`config.mk`:
```
export PLATFORM = asap7
export DESIGN_NAME = adc_stream_sched_flat
export DESIGN_NICKNAME = d
export VERILOG_FILES = /design/src/rtl/adc_pkg.sv /design/src/rtl/adc_stream_sched_if.sv /design/src/rtl/adc_stream_sched_rr_pick.sv /design/src/rtl/adc_stream_sched.sv /design/src/flat_wrapper.sv
export SDC_FILE = /design/constraint.sdc
export NUM_CORES = 1
export LEC_CHECK = 0
export BUFFER_PORTS_ARGS = -buffer_cell BUFx2_ASAP7_75t_R
export CORE_AREA = 1 1 22 22.2
export CORNER = WC
export DETAILED_ROUTE_END_ITERATION = 10
export DIE_AREA = 0 0 23 23.2
export GPL_TIMING_DRIVEN = 0
export PLACE_DENSITY = 0.89
export SYNTH_ARGS = -nofsm -noshare
export SYNTH_HDL_FRONTEND = slang
export SYNTH_SLANG_ARGS = --single-unit
```
`constraint.sdc`:
```
# times in ps, capacitances in fF
create_clock -name clk -period 2750 [get_ports clk]
set_clock_uncertainty 10 [all_clocks]
set_input_delay 137.5 -clock clk [delete_from_list [all_inputs] [get_ports clk]]
set_output_delay 137.5 -clock clk [all_outputs]
set_load 3 [all_outputs]
```
`src/rtl/adc_pkg.sv`:
```
// Shared constants, output-stage state type and FIFO word packing for the ADC stream scheduler.
package adc_pkg;

  localparam int ADC_WORD_W   = 32;
  localparam int CH_ID_LSB    = 28;
  localparam int CH_ID_W      = 4;
  localparam int SEQ_LSB      = 24;
  localparam int SEQ_W        = 4;
  localparam int SAMPLE_MAX_W = 24;

  typedef enum logic {
    S_IDLE  = 1'b0,
    S_OFFER = 1'b1
  } out_state_t;

  // Word layout: {ch_id[3:0], seq[3:0], sample[23:0]}
  function automatic logic [ADC_WORD_W-1:0] pack_adc_word(
    input logic [CH_ID_W-1:0]      ch_id,
    input logic [SEQ_W-1:0]        seq,
    input logic [SAMPLE_MAX_W-1:0] sample
  );
    logic [ADC_WORD_W-1:0] word;
    word = '0;
    word[CH_ID_LSB +: CH_ID_W] = ch_id;
    word[SEQ_LSB +: SEQ_W]     = seq;
    word[SAMPLE_MAX_W-1:0]     = sample;
    return word;
  endfunction

endpackage

```
`src/rtl/adc_stream_sched_if.sv`:
```
// FIFO push port of the ADC stream scheduler.
// A word transfers on a clock edge where fifo_push_valid and fifo_push_ready are both high;
// once valid rises, valid and data hold unchanged until that transfer (never retracted).
interface adc_stream_sched_if;
  import adc_pkg::*;

  logic                  fifo_push_valid;
  logic [ADC_WORD_W-1:0] fifo_push_data;
  logic                  fifo_push_ready;

  modport master (
    output fifo_push_valid,
    output fifo_push_data,
    input  fifo_push_ready
  );

  modport slave (
    input  fifo_push_valid,
    input  fifo_push_data,
    output fifo_push_ready
  );

endinterface

```
`src/rtl/adc_stream_sched_rr_pick.sv`:
```
// Combinational round-robin picker: first set request scanning from ptr+1, wrapping modulo N.
module adc_stream_sched_rr_pick #(
  parameter int N     = 8,
  parameter int IDX_W = $clog2(N)
) (
  input  logic [N-1:0]     req,
  input  logic [IDX_W-1:0] ptr,
  output logic [N-1:0]     gnt,
  output logic [IDX_W-1:0] gnt_idx,
  output logic             any
);

  always_comb begin
    int c;
    logic [IDX_W-1:0] ci;
    gnt     = '0;
    gnt_idx = '0;
    any     = 1'b0;
    c       = 0;
    ci      = '0;
    // Offset N comes last, so ptr itself is the lowest-priority candidate.
    for (int k = 1; k <= N; k++) begin
      c  = (int'(ptr) + k) % N;
      ci = IDX_W'(c);
      if (!any && req[ci]) begin
        any     = 1'b1;
        gnt[ci] = 1'b1;
        gnt_idx = ci;
      end
    end
  end

endmodule

```
`src/rtl/adc_stream_sched.sv`:
```
// Multi-channel ADC sample scheduler: per-channel one-word holding slots, sequence tagging,
// round-robin arbitration and a single-word output stage feeding the stream FIFO push port.
module adc_stream_sched
  import adc_pkg::*;
#(
  parameter int NUM_CH   = 8,
  parameter int SAMPLE_W = 24
) (
  input  logic                       clk,
  input  logic                       rst,
  input  logic                       enable,
  input  logic [NUM_CH-1:0]          ch_enable_mask,
  input  logic [NUM_CH-1:0]          smp_valid,
  input  logic [NUM_CH*SAMPLE_W-1:0] smp_data,
  adc_stream_sched_if.master         push,
  output logic [NUM_CH-1:0]          drop_sticky,
  input  logic [NUM_CH-1:0]          drop_clear,
  output logic [15:0]                words_pushed,
  output logic                       busy,
  output out_state_t                 dbg_state
);

  localparam int IDX_W = $clog2(NUM_CH);

  if (NUM_CH < 2 || NUM_CH > 16) begin : g_bad_num_ch
    $fatal(1, "adc_stream_sched: NUM_CH must be 2..16");
  end
  if (SAMPLE_W < 1 || SAMPLE_W > SAMPLE_MAX_W) begin : g_bad_sample_w
    $fatal(1, "adc_stream_sched: SAMPLE_W must be 1..24");
  end

  logic [NUM_CH-1:0]   hold_vld;
  logic [SAMPLE_W-1:0] hold_data [NUM_CH];
  logic [SEQ_W-1:0]    hold_seq  [NUM_CH];
  logic [SEQ_W-1:0]    seq       [NUM_CH];
  logic [IDX_W-1:0]    rr_ptr;

  logic [NUM_CH-1:0]   arrival;
  logic [NUM_CH-1:0]   gnt;
  logic [NUM_CH-1:0]   granted;
  logic [NUM_CH-1:0]   drop;
  logic [IDX_W-1:0]    gnt_idx;
  logic                any;
  logic                arb_en;
  logic                load;

  out_state_t            state_q;
  out_state_t            state_d;
  logic [ADC_WORD_W-1:0] out_data;
  logic [SAMPLE_MAX_W-1:0] win_sample;

  assign arrival = smp_valid & ch_enable_mask & {NUM_CH{enable}};
  assign granted = gnt & {NUM_CH{arb_en}};
  // A full slot that is being granted this cycle can still accept the new sample.
  assign drop    = arrival & hold_vld & ~granted;

  adc_stream_sched_rr_pick #(
    .N     (NUM_CH),
    .IDX_W (IDX_W)
  ) u_rr_pick (
    .req     (hold_vld),
    .ptr     (rr_ptr),
    .gnt     (gnt),
    .gnt_idx (gnt_idx),
    .any     (any)
  );

  always_ff @(posedge clk or posedge rst) begin
    if (rst) begin
      hold_vld    <= '0;
      drop_sticky <= '0;
      for (int i = 0; i < NUM_CH; i++) begin
        hold_data[i] <= '0;
        hold_seq[i]  <= '0;
        seq[i]       <= '0;
      end
    end else begin
      for (int i = 0; i < NUM_CH; i++) begin
        if (arrival[i]) begin
          seq[i] <= seq[i] + SEQ_W'(1);
          if (!hold_vld[i] || granted[i]) begin
            hold_vld[i]  <= 1'b1;
            hold_data[i] <= smp_data[i*SAMPLE_W +: SAMPLE_W];
            hold_seq[i]  <= seq[i];
          end
        end else if (granted[i]) begin
          hold_vld[i] <= 1'b0;
        end
      end
      drop_sticky <= (drop_sticky & ~drop_clear) | drop;
    end
  end

  // Output stage: arbitrate when empty, or when the offered word is accepted this cycle.
  always_comb begin
    state_d = state_q;
    arb_en  = 1'b0;
    load    = 1'b0;
    case (state_q)
      S_IDLE:  arb_en = 1'b1;
      S_OFFER: arb_en = push.fifo_push_ready;
      default: arb_en = 1'b0;
    endcase
    if (arb_en) begin
      load    = any;
      state_d = any ? S_OFFER : S_IDLE;
    end
  end

  always_comb begin
    win_sample = '0;
    win_sample[SAMPLE_W-1:0] = hold_data[gnt_idx];
  end

  always_ff @(posedge clk or posedge rst) begin
    if (rst) begin
      state_q  <= S_IDLE;
      out_data <= '0;
      // Pointing at the last channel makes the first scan after reset start at channel 0.
      rr_ptr   <= IDX_W'(NUM_CH - 1);
    end else begin
      state_q <= state_d;
      if (load) begin
        out_data <= pack_adc_word(CH_ID_W'(gnt_idx), hold_seq[gnt_idx], win_sample);
        rr_ptr   <= gnt_idx;
      end
    end
  end

  always_ff @(posedge clk or posedge rst) begin
    if (rst) begin
      words_pushed <= '0;
    end else if (push.fifo_push_valid && push.fifo_push_ready) begin
      words_pushed <= words_pushed + 16'd1;
    end
  end

  assign push.fifo_push_valid = (state_q == S_OFFER);
  assign push.fifo_push_data  = out_data;
  assign busy                 = (|hold_vld) || (state_q == S_OFFER);
  assign dbg_state            = state_q;

endmodule
```
`src/flat_wrapper.sv`:
```
// flat-port wrapper written by rule: the top's interface ports become plain ports
module adc_stream_sched_flat import adc_pkg::*;
#(
  parameter int NUM_CH   = 8,
  parameter int SAMPLE_W = 24
)
  (clk, rst, enable, ch_enable_mask, smp_valid, smp_data, drop_sticky, drop_clear, words_pushed, busy, dbg_state, push_fifo_push_valid, push_fifo_push_data, push_fifo_push_ready);
  adc_stream_sched_if push_i ();
  input  logic clk;
  input  logic rst;
  input  logic enable;
  input  logic [NUM_CH-1:0] ch_enable_mask;
  input  logic [NUM_CH-1:0] smp_valid;
  input  logic [NUM_CH*SAMPLE_W-1:0] smp_data;
  output logic [NUM_CH-1:0] drop_sticky;
  input  logic [NUM_CH-1:0] drop_clear;
  output logic [15:0] words_pushed;
  output logic busy;
  output out_state_t dbg_state;
  output wire logic [$bits(push_i.fifo_push_valid)-1:0] push_fifo_push_valid;
  output wire logic [$bits(push_i.fifo_push_data)-1:0] push_fifo_push_data;
  input wire logic [$bits(push_i.fifo_push_ready)-1:0] push_fifo_push_ready;
  assign push_fifo_push_valid = push_i.fifo_push_valid;
  assign push_fifo_push_data = push_i.fifo_push_data;
  assign push_i.fifo_push_ready = push_fifo_push_ready;
  adc_stream_sched #(.NUM_CH(NUM_CH), .SAMPLE_W(SAMPLE_W)) u_core (.clk(clk), .rst(rst), .enable(enable), .ch_enable_mask(ch_enable_mask), .smp_valid(smp_valid), .smp_data(smp_data), .push(push_i), .drop_sticky(drop_sticky), .drop_clear(drop_clear), .words_pushed(words_pushed), .busy(busy), .dbg_state(dbg_state));
endmodule
```
* Yosys cells after proc, flatten, opt, wreduce, memory -nomap -nowiden
Index checks and enable logic that the tools add are counted.
** Operators by class
- Add/subtract/negate cells :: 17
- Magnitude comparators :: 17
- Equal/unequal tests :: 8
- Mux-type cells :: 89
- Bitwise operators :: 18
- Reductions and logical operators :: 65
** Operators with widths (count)
- $bmux W24 S3 :: 1
- $mux W8 :: 8
- $or A8 B8 Y8 :: 8
- $mux W1 :: 50
- $and A8 B8 Y8 :: 6
- $mux W24 :: 2
- $add A4 B1 Y4 const B :: 8
- $lt A3 B4 Y1 const B :: 8
- $reduce_and A2 Y1 :: 16
- $bmux W1 S3 :: 8
- $demux W1 S3 :: 8
- $ge A3 B1 Y1 const B :: 8
- $mux W3 :: 8
- $add A16 B1 Y16 const B :: 1
- $logic_and A1 B1 Y1 :: 16
- $ne A2 B2 Y1 const B :: 8
- $not A8 Y8 :: 2
- $reduce_bool A2 Y1 :: 8
- $logic_not A1 Y1 :: 15
- $add A3 B3 Y3 const B :: 4
- $bmux W4 S3 :: 1
- $logic_or A1 B1 Y1 :: 9
- $mux W4 :: 2
- $reduce_or A8 Y1 :: 1
- other kinds (6) :: 8
** Storage, ports and cells
- Register bits after elaboration :: 323
- Bits of input ports :: 220
- Output and inout bits :: 59
- Word-level logic and storage cells :: 251

* Longest topological paths before layout
- Depth in word-level cells :: 29
- Depth in mapped cells :: 16
- Gate-level depth less buffers :: 10

* Cells and area by module
Synthesis repeated with hierarchy kept, for this count alone.
** Unflattened totals
- Cells, all modules :: 1798
- Area total of the unflattened synthesis :: 256.637 µm²
** By module, submodules not included
- adc_stream_sched :: instances 1, cells an instance 1590, area each 234.607 µm²
- adc_stream_sched_rr_pick :: instances 1, cells an instance 208, area each 22.030 µm²

* Worst setup path after synthesis
No wires, ideal clock.
- Path kind :: flip-flop to flip-flop
- Start point :: register u_core.rr_ptr[1]
- End point :: register u_core.hold_data[73] in the netlist's numbering
- Arrival :: 752.2 ps
- Path slack :: 1953.7 ps
- Stages on the path, launching flop included :: 16
- Buffers on the path :: 5
- Path through :: DFFASRHQNx1 BUFx6f BUFx12f NAND2x1 XNOR2x2 OR3x1 AO222x2 BUFx6f OR4x1 AO21x1 OA211x2 OA22x2 BUFx3 BUFx2 NAND2x1 OA21x2
** Between the ends
- Longest elaborated chain between the ends :: 28
- Elaborated cells on any way between the ends :: 103
- Those cells by class :: add/sub: 8; order compare: 16; mux: 47; bitwise: 8; reduce/logical: 24
** RTL lines
- start, declared :: line adc_stream_sched.sv:36 : logic [IDX_W-1:0] rr_ptr;
- start signal, assigned :: line adc_stream_sched.sv:120 : rr_ptr <= IDX_W'(NUM_CH - 1);
- start signal, assigned :: line adc_stream_sched.sv:125 : rr_ptr <= gnt_idx;
- parallel branches: the longest is 24 deep, another holds $lt A3 B4 Y1
- $mux W8 (*) :: line adc_stream_sched_rr_pick.sv:25 : if (!any && req[ci]) begin
- $and A8 B8 Y8 (*) :: line adc_stream_sched.sv:53 : assign granted = gnt & {NUM_CH{arb_en}};
- $logic_or A1 B1 Y1 (*) :: line adc_stream_sched.sv:81 : if (!hold_vld[i] || granted[i]) begin
- $reduce_and A2 Y1 (no source line) (*)
- end signal, assigned by index :: line adc_stream_sched.sv:83 : hold_data[i] <= smp_data[i*SAMPLE_W +: SAMPLE_W];
- end, declared :: line adc_stream_sched.sv:33 : logic [SAMPLE_W-1:0] hold_data [NUM_CH];
Every way passes the cells marked *. The select of a mux whose other input is x is not followed.
A chain may end at the register's enable or synchronous reset.

==> impl_results.md <==
* Leading area contributor after synthesis: DFFASRHQNx1
* Combinational family with the most area after synthesis: compound AO/OA/AOI/OAI gates
* Status: completed
* Vias per std cell at 8.08
* Mean area per synthesized cell at 0.153 um^2
* FFs w/ async S/R, synth at 100%
* Synth area leaders: DFFASRHQNx1 (48%), NAND2x1 (7.3%), AOI22x1 (6.6%)
* Adder-Cell Fraction of Synth Area at 0%
* Cell Area, Synth at approximately 260 um^2
* Sequential area share after synthesis at 47.6%
* Worst skew pair latency at approximately 150 ps
* Simple-gate share of the synthesized area at 19.8%
* Synth top area share at 47.6%
* Slew Viols, Final at 0
* Crit share post-route at 35.1%
* CTS Buf Count at 41
* Post-route ant nets at 0
* Share of post-route cells with drive strength above 1 at 35.2%
* Setup TNS at 0 ps
* Hold Buf Count CTS at 8
* Rel. slew slack at 40.9%
* Final net count at 2,577
* Library cells used by synthesis at 44
* Chip width at 23 um
* Complex-gate fraction of the synthesized area at 23.9%
* Crit. End Element: primary output
* Std-Cell Rows at 78
* Crit-path cells: INVx1 > XNOR2x2 > OR3x1 > BUFx2 > AO222x2 > BUFx6f > OR3x1 > OR3x2 > OR2x2 > BUFx2
* Unrepaired setup endpoints after global routing: false
* H-tree depth at 2
* Max Fclk at 1030 MHz
* Final number of setup-violating endpoints at 0
* Min cycle time layout at 967 ps
* Die area at 534 um^2
* Vias at roughly 20,000
* GRT Total Usage at 15.6%
* Vias in the first global route at ~18,000
* TritonCTS Sinks at 323
* Mapped Cells at about 1,700
* PwrDens at 2550 nW/um^2
* GRT overflow at 0
* CP max FO at 10
* Largest net degree at the start of global routing at 43
* Arrival time at the worst endpoint at 819 ps
* Setup Fix Bufs, Post-CTS at 0
* HPWL Detailed at 5460 um
* DRC violations left at 0
* Worst Path Required at ~2600 ps
* P&R area growth vs syn at 20.6%
* Synth Flop Type: DFFASRHQNx1
* GPL Wtd Cong at 0.659
* Post-Route WL at 7080 um
* Router iterations before antenna repair at 4
* Synth warnings at 1
* Core box area at roughly 440 um^2
* CTS tree: built
* Slowest-stage cell, CP: DFFASRHQNx1
* WHS at 10.2 ps
* Peak supply drop at 1.31 mV
* CTS Buffer Depth at 3
* Post-synthesis xor/xnor area fraction at under 10%
* Clock slew at reported path FFs at 23 ps
* Max incr delay on CP at 93 ps
* Crit path kind: register to primary output
* Yosys reg bits at between 300 and 400
* Die Height at 23.2 um
* First-pass GRT wire length at 10,400 um
* Fill count at a little over 2,000
* Cell family with most CP delay: simple AND/OR/NAND/NOR gates
* I/O pins at 279
* Final Hold Viols at 0
* Routed WL per cell at between 2 and 3 um
* Starting Density at between 50 and 60%
* CP Launch Type: register
* CP Buf/Inv Count at 4
* Clock tree root buffer cell: BUFx4
* Cts repair resizes at 0
* Worst min-delay path class: primary input to register
* Diodes inserted at 0
* Max-Cap Viols at 0
* Tightest Pin Transition at 189 ps
* Port bufs at 276
* P_leak at 2830 nW
* First DRT Iteration DRCs at a little over 700
[final timing paths]
path	startpoint	end	slack, ps	cells past startpoint
max reg2reg	u_core.rr_ptr[2]$_DFFE_PP1P_	u_core.push.fifo_push_data[16]$_DFFE_PP0P_	1836	14
max in group asynchronous	rst	u_core.hold_data[23]$_DFFE_PP0P_	2351	8
min	smp_data[170]	u_core.hold_data[2]$_DFFE_PP0P_	10	3
max	u_core.rr_ptr[2]$_DFFE_PP1P_	busy	1783	10
min in group asynchronous	rst	u_core.words_pushed[12]$_DFFE_PP0P_	31	3
min reg2reg	u_core.drop_sticky[0]$_DFF_PP0_	u_core.drop_sticky[0]$_DFF_PP0_	72	1
[sequential cells by signal, summed over array words and instances (netlist names)]
signal	cells
u_core.hold_data	192
u_core.hold_seq	32
u_core.seq	32
u_core.push.fifo_push_data	31
u_core.words_pushed	16
u_core.drop_sticky	8
u_core.hold_vld	8
u_core.rr_ptr	3
u_core.dbg_state	1
[cells in the mapped netlist, types with 2 or more instances]
| library cell | instances |
|---|---|
| NAND2x2 | 6 |
| AO221x1 | 29 |
| XOR2x2 | 12 |
| DFFASRHQNx1 | 323 |
| AOI221x1 | 3 |
| BUFx2 | 105 |
| AO32x1 | 58 |
| OAI22x1 | 8 |
| OR3x2 | 17 |
| AO21x1 | 39 |
| BUFx4f | 2 |
| OA211x2 | 58 |
| AND3x1 | 47 |
| OAI21x1 | 20 |
| OR5x1 | 3 |
| AOI22x1 | 116 |
| AOI21x1 | 41 |
| AND2x4 | 2 |
| OR4x1 | 17 |
| AO222x2 | 2 |
| AND4x1 | 8 |
| BUFx6f | 3 |
| XNOR2x2 | 29 |
| AND5x1 | 2 |
| AO22x1 | 4 |
| OA21x2 | 122 |
| NOR3x1 | 9 |
| NAND3x1 | 8 |
| OR3x1 | 41 |
| OA222x2 | 2 |
| NAND2x1 | 216 |
| AOI211x1 | 2 |
| BUFx3 | 18 |
| NOR2x1 | 102 |
| OR2x2 | 18 |
| AND2x2 | 59 |
| INVx1 | 122 |
[tightest hold or removal path, cell delays in order]
cell and delay [ps]:
BUFx2 24, NOR2x1 17, AOI22x1 15
[kinds of logic after synthesis]
| logic type | count (synthesis) |
|---|---|
| compound gates | 507 |
| other cells | 2 |
| flops | 323 |
| buf+inv | 252 |
| xor+xnor | 41 |
| simple gates | 555 |
[metal layers]
metal	global-route usage [%]	routed length, um	part of all wire (%)
M2	36.3	2000	28
M3	30.9	3350	47
M4	6.27	1440	20
M5	3.50	272	3.8
M6	0	8	0.11
M7	0	1	0.014
[cell usage in the layout (no fill, tap or decap), types with 4 or more instances in the layout]
| cell type | n |
|---|---|
| AND2x2 | 59 |
| AND3x1 | 47 |
| AND4x1 | 8 |
| AO21x1 | 39 |
| AO221x1 | 29 |
| AO22x1 | 4 |
| AO32x1 | 58 |
| AOI21x1 | 41 |
| AOI22x1 | 116 |
| BUFx16f | 8 |
| BUFx2 | 422 |
| BUFx3 | 18 |
| BUFx4 | 5 |
| BUFx8 | 41 |
| DFFASRHQNx1 | 323 |
| INVx1 | 121 |
| NAND2x1 | 216 |
| NAND2x2 | 6 |
| NAND3x1 | 8 |
| NOR2x1 | 102 |
| NOR3x1 | 9 |
| OA211x2 | 58 |
| OA21x2 | 122 |
| OAI21x1 | 20 |
| OAI22x1 | 8 |
| OR2x2 | 18 |
| OR3x1 | 41 |
| OR3x2 | 17 |
| OR4x1 | 17 |
| TIEHIx1 | 323 |
| XNOR2x2 | 29 |
| XOR2x2 | 12 |
[area by class of cell]
cell class / count / area, um^2 / share of cell area, %
buffer: 129 / 10.2 / 3.28
clock buffer: 62 / 9.24 / 2.98
clock inverter: 3 / 0.233 / 0.0752
inverter: 123 / 5.44 / 1.75
multi-input combinational: 1103 / 119 / 38.4
sequential: 323 / 122 / 39.5
tap: 156 / 4.55 / 1.47
tie: 324 / 14.2 / 4.57
timing repair buffer: 312 / 24.7 / 7.97
[per-stage QoR]
step                      setup WS [ps]  util [%]  total power [W]  cells  area, um^2
final                              1783      70.3         0.000789   2535         310
after global routing               1762      70.3         0.000809   2535         310
after CTS                          1787      70.0         0.000779   2515         309
after detailed placement           1861      67.7         0.000691   2442         299
after global placement              101      67.1         0.000686   2434         296
after floorplan                     641         -         0.000604   2002         271
[power by group]
| part | internal (W) | switching (W) | total [W] | leakage, nW |
|---|---|---|---|---|
| Combinational | 0.000206 | 0.000261 | 0.000468 | 1800 |
| Clock | 0.0000493 | 0.0000386 | 0.0000880 | 172 |
| Sequential | 0.000192 | 0.0000406 | 0.000233 | 862 |
| Total | 0.000447 | 0.000340 | 0.000789 | 2830 |
Power figures use the tool's default switching activity.
